$ cat src/rtl/im_loader_pkg.sv
// Shared types and constants for the instruction-memory loader.
// Holds the loader state encoding, store geometry and byte-order rule.
package im_loader_pkg;

    localparam int IM_DEPTH = 16;
    localparam int WORD_W   = 16;
    localparam int ADDR_W   = 4;
    localparam int CNT_W    = 5;

    // First byte of each pair lands in bits 7:0.
    localparam bit BYTE_ORDER_LE = 1'b1;

    typedef enum logic [1:0] {
        IDLE,
        LO,
        HI,
        DONE
    } state_t;

    function automatic logic [WORD_W-1:0] pack_word(input logic [7:0] first_b,
                                                    input logic [7:0] second_b);
        return BYTE_ORDER_LE ? {second_b, first_b} : {first_b, second_b};
    endfunction

endpackage

$ cat src/rtl/im_loader_if.sv
// Byte-stream handshake into the loader: valid/ready with an end-of-program marker.
// The producer holds in_byte/in_last stable until a cycle with in_ready high.
interface im_loader_if;

    logic       in_valid;
    logic [7:0] in_byte;
    logic       in_last;
    logic       in_ready;

    modport master (output in_valid, in_byte, in_last, input in_ready);
    modport slave  (input in_valid, in_byte, in_last, output in_ready);

endinterface

$ cat src/rtl/im_array.sv
// 16x16 instruction store: one posedge write port, combinational read, async clear.
// Write visible on rdata right after the edge; no backpressure.
module im_array
    import im_loader_pkg::*;
(
    input  logic              clk,
    input  logic              reset,
    input  logic              we,
    input  logic [ADDR_W-1:0] waddr,
    input  logic [WORD_W-1:0] wdata,
    input  logic [ADDR_W-1:0] raddr,
    output logic [WORD_W-1:0] rdata
);

    logic [WORD_W-1:0] mem [IM_DEPTH];

    always_ff @(posedge clk or negedge reset) begin
        if (!reset) begin
            for (int i = 0; i < IM_DEPTH; i++) begin
                mem[i] <= '0;
            end
        end else if (we) begin
            mem[waddr] <= wdata;
        end
    end

    assign rdata = mem[raddr];

endmodule

$ cat src/rtl/im_loader.sv
// Packs a byte stream into 16-bit words in the instruction store, holding the core until done.
// One byte/cycle, DONE on the edge of the final byte; in_ready is a Moore output of the state.
module im_loader
    import im_loader_pkg::*;
(
    input  logic              clk,
    input  logic              reset,
    input  logic              load_start,
    im_loader_if.slave        s,
    input  logic [4:0]        pc,
    output logic [WORD_W-1:0] ir,
    output logic              cpu_hold,
    output logic              load_done,
    output logic              load_err,
    output logic [CNT_W-1:0]  word_count
);

    state_t              state;
    state_t              state_nxt;
    logic [7:0]          lo_buf;
    logic                accept;
    logic                start;
    logic                we;
    logic                last_slot;
    logic [WORD_W-1:0]   wdata;
    logic                unused_pc0;

    assign accept     = s.in_valid & s.in_ready;
    assign start      = load_start & ((state == IDLE) || (state == DONE));
    assign last_slot  = (word_count == CNT_W'(IM_DEPTH - 1));
    assign wdata      = pack_word(lo_buf, s.in_byte);
    // pc is a byte address; instructions are word aligned.
    assign unused_pc0 = pc[0];

    always_comb begin
        state_nxt  = state;
        we         = 1'b0;
        s.in_ready = 1'b0;
        cpu_hold   = 1'b1;
        load_done  = 1'b0;
        case (state)
            IDLE: begin
                if (load_start) state_nxt = LO;
            end
            LO: begin
                s.in_ready = 1'b1;
                if (accept) state_nxt = s.in_last ? DONE : HI;
            end
            HI: begin
                s.in_ready = 1'b1;
                if (accept) begin
                    we        = 1'b1;
                    state_nxt = (s.in_last || last_slot) ? DONE : LO;
                end
            end
            DONE: begin
                cpu_hold  = 1'b0;
                load_done = 1'b1;
                if (load_start) state_nxt = LO;
            end
            default: state_nxt = IDLE;
        endcase
    end

    always_ff @(posedge clk or negedge reset) begin
        if (!reset) begin
            state <= IDLE;
        end else begin
            state <= state_nxt;
        end
    end

    always_ff @(posedge clk or negedge reset) begin
        if (!reset) begin
            lo_buf     <= '0;
            word_count <= '0;
            load_err   <= 1'b0;
        end else if (start) begin
            word_count <= '0;
            load_err   <= 1'b0;
        end else if (accept && (state == LO)) begin
            lo_buf <= s.in_byte;
            // A lone low byte at end of program is dropped and flagged.
            if (s.in_last) load_err <= 1'b1;
        end else if (we && (word_count != CNT_W'(IM_DEPTH))) begin
            word_count <= word_count + CNT_W'(1);
        end
    end

    im_array u_array (
        .clk   (clk),
        .reset (reset),
        .we    (we),
        .waddr (word_count[ADDR_W-1:0]),
        .wdata (wdata),
        .raddr (pc[4:1]),
        .rdata (ir)
    );

endmodule

$ cat src/flat_wrapper.sv
// flat-port wrapper written by rule: the top's interface ports become plain ports
module im_loader_flat import im_loader_pkg::*;
  (clk, reset, load_start, pc, ir, cpu_hold, load_done, load_err, word_count, s_in_valid, s_in_byte, s_in_last, s_in_ready);
  im_loader_if s_i ();
  input  logic clk;
  input  logic reset;
  input  logic load_start;
  input  logic [4:0] pc;
  output logic [WORD_W-1:0] ir;
  output logic cpu_hold;
  output logic load_done;
  output logic load_err;
  output logic [CNT_W-1:0] word_count;
  input wire logic [$bits(s_i.in_valid)-1:0] s_in_valid;
  input wire logic [$bits(s_i.in_byte)-1:0] s_in_byte;
  input wire logic [$bits(s_i.in_last)-1:0] s_in_last;
  output wire logic [$bits(s_i.in_ready)-1:0] s_in_ready;
  assign s_i.in_valid = s_in_valid;
  assign s_i.in_byte = s_in_byte;
  assign s_i.in_last = s_in_last;
  assign s_in_ready = s_i.in_ready;
  im_loader u_core (.clk(clk), .reset(reset), .load_start(load_start), .s(s_i), .pc(pc), .ir(ir), .cpu_hold(cpu_hold), .load_done(load_done), .load_err(load_err), .word_count(word_count));
endmodule
$ cat config.mk
export PLATFORM = asap7
export DESIGN_NAME = im_loader_flat
export DESIGN_NICKNAME = d
export VERILOG_FILES = /design/src/rtl/im_loader_pkg.sv /design/src/rtl/im_loader_if.sv /design/src/rtl/im_array.sv /design/src/rtl/im_loader.sv /design/src/flat_wrapper.sv
export SDC_FILE = /design/constraint.sdc
export NUM_CORES = 1
export LEC_CHECK = 0
export CORE_ASPECT_RATIO = 0.7
export CORE_UTILIZATION = 56
export CORNER = BC
export CTS_BUF_LIST = BUFx4_ASAP7_75t_R
export CTS_CLUSTER_SIZE = 8
export DETAILED_ROUTE_END_ITERATION = 12
export DONT_BUFFER_PORTS = 1
export GPL_ROUTABILITY_DRIVEN = 0
export GPL_TIMING_DRIVEN = 0
export PLACE_DENSITY = 0.77
export SKIP_CTS_REPAIR_TIMING = 1
export SYNTH_ARGS = -nofsm -noshare
export SYNTH_HDL_FRONTEND = slang
export SYNTH_SLANG_ARGS = --single-unit
$ cat constraint.sdc
# times in ps, capacitances in fF
create_clock -name clk -period 170 [get_ports clk]
set_input_delay 17 -clock clk [delete_from_list [all_inputs] [get_ports clk]]
set_output_delay 17 -clock clk [all_outputs]
set_load 0.5 [all_outputs]
==> run metrics <==
min Tclk post-route about 260 ps; post-route non-filler standard cell count roughly 2,100; PD cells 24,700 mW/mm^2; failing checks slew limit, setup timing; area of the multi-input gates about 100 um^2; maximum capacitance violations 0; Die X-Extent 25.2 um; post-synthesis sequential area ratio 48.9%; DR WL/cell 2.99 um; GRT Util Overall about 15%; Reg area 103 um^2; Ant. Diodes 0; fill count 1,691; vias per inst 8.07; vias in the first global route 13,400; antenna-violating nets left 0; layout cell share with drive strength beyond 1 44.3%; Clock Root Buffer BUFx4; outcome complete, but fails checks; RSZ-0062 raised after global routing true; Worst setup EP type async pin; Max clock buf depth 3; Synth async-reset ratio 100%; Leak roughly 0.18 uW; Post-Syn Instances 1,458; Congestion Overflow GR 0; Synth area leader DFFASRHQNx1; first-pass GRT wire length 8.21 mm; Netlist Area Pre-Place 211 um^2; Residual DRC 0; core area around 370 um^2; Routed WL 6.33 mm; dpl hpwl just over 4 mm; Die H 18.2 um; Site Rows 59; period utilization 153%; Synth area leaders DFFASRHQNx1 49%, NAND2x1 8.5%, OA211x2 7.1%; required time worst endpoint 281 ps; Avg Cell Area, Syn 0.145 um^2; CTS Sinks 272; initial cell density of the core 57.2%; Rel. slew slack -169%; Final Skew 5.06 ps; Num CTS Buffers 45; Synth top area share 48.9%; fin util 72.7%; pin count of the biggest net entering global routing roughly 270; Synth Flop Type DFFASRHQNx1; Worst Path Max Fanout 235; CTS tree built; Placed Cells 1,847; worst slack at placement -38.0 ps; Final Hold Viols 0; Yosys cell types 33; layout net count 1,989; CP startpoint kind input port; peak supply drop 10,100 uV; slack of the critical path -89.3 ps; final setup violation count 441; I/O pin count 43; area grow syn2layout 27.1%; drt first pass iters 4; Ys Warns 1; vias 17,100; Yosys reg bits between 200 and 300; Worst Tran Pin Value 861 ps; Hold Path Class in -> async; H-tree depth 2; crit path kind in -> async; WP data arrival 371 ps; Slew Viols, Final 172; Clock Pin Slew Worst Setup and Hold Paths 14 ps; Port Buffer Count 0; Clock Latency Late Sink approximately 74 ps; fmax 3860 MHz; drt first-iter violations approximately 520; die area 460 um^2
-- cells by family (layout without fill, tap and decap cells) --
group                  Yosys count  after routing  share of synthesized area [%]
XOR/XNOR                         2              2                          0.152
AND/OR/NAND/NOR                477            477                           20.3
buffers and inverters          275            543                           8.21
other                            1            272                         0.0207
flip-flops                     272            272                           48.9
AO/OA/AOI/OAI                  431            431                           22.4
-- Yosys cell counts (all sizes together), types with 7 or more instances --
master and n:
DFFASRHQN 272, NAND2 208, INV 149, AND2 138, OA211 128, BUF 126, AO21 113, AOI21 89
OA21 66, AND3 53, NOR2 49, OA33 32, OR3 7
-- cells in the final DEF, fill, tap and decap left out, types with 2 or more instances in the layout --
master / synthesis / final
AND3x4: 0 / 4
BUFx2: 77 / 108
BUFx4f: 7 / 11
AND5x2: 3 / 3
NAND2x1: 205 / 167
BUFx12f: 0 / 10
AO21x1: 91 / 91
OA211x2: 128 / 128
AND2x2: 137 / 44
NOR2x1: 49 / 19
BUFx4: 0 / 63
AOI21x1: 89 / 89
OA33x2: 32 / 32
BUFx3: 30 / 80
NOR2x2: 0 / 30
OA21x2: 66 / 66
AND3x1: 53 / 48
OR5x2: 0 / 2
BUFx6f: 12 / 111
OR4x1: 3 / 2
AND4x2: 4 / 5
NAND2x2: 3 / 41
INVx2: 1 / 14
INVx1: 148 / 143
OR3x1: 7 / 6
TIEHIx1: 1 / 272
AO21x2: 22 / 22
DFFASRHQNx1: 272 / 272
OR2x2: 6 / 6
AND2x4: 1 / 94
-- flip-flops by register name (all words and copies together) (netlist names) --
name / cells
u_core.u_array.mem: 256
u_core.word_count: 5
u_core.lo_buf: 8
u_core.load_err: 1
u_core.state: 2
-- metal layers --
layer  vias to the layer above  GRT usage [%]  wire, um
M7                           -              0         0
M6                           0              0         4
M5                          14           2.16       190
M4                         246           6.22      1270
M3                        1918           27.6      2960
M2                        9263           35.9      1900
M1                        5629              -         -
-- worst max-delay path, stage by stage --
cell    delay, ps
BUFx2          10
BUFx2          12
BUFx2          12
BUFx2          16
BUFx24         30
-- through the flow --
step                hold slack [ps]  setup TNS [ps]  area [um^2]  power (uW)
finish                         1.29          -18688          268        6640
detailed placement             10.4           -5011          229        4230
global route                   3.71           -8795          268        6750
floorplan                    0.0965           -1004          226        3960
CTS                           -66.5           -6776          236        5960
global placement               11.2           -5000          229        4210
-- power breakdown --
part / internal [uW] / switching (uW)
clock: 890 / 897
combinational: 1030 / 1280
sequential: 2380 / 160
total: 4300 / 2330
-- worst paths after layout --
| path | endpoint | start | slack, ps | depth (start not counted) |
|---|---|---|---|---|
| worst min register to register | u_core.u_array.mem[96] | u_core.u_array.mem[96] | 40 | 1 |
| worst min-delay path | u_core.u_array.mem[81] | reset | 1 | 5 |
| min in group clk | u_core.load_err | s_in_last | 6 | 6 |
| worst max-delay path | u_core.u_array.mem[169] | reset | -89 | 5 |
| max in group clk | ir[14] | u_core.u_array.mem[94] | -55 | 4 |
| worst max register to register | u_core.u_array.mem[202] | u_core.word_count[3] | -42 | 8 |
-- layout make-up --
cell class / instances / share of cell area (%)
sequential: 272 / 38.4
clock buffer: 63 / 2.40
multi-input combinational: 910 / 37.5
inverter: 149 / 2.49
tap: 118 / 1.28
clock inverter: 10 / 0.217
timing repair buffer: 196 / 7.81
buffer: 125 / 5.39
tie: 272 / 4.44
Power figures use the tool's default switching activity.
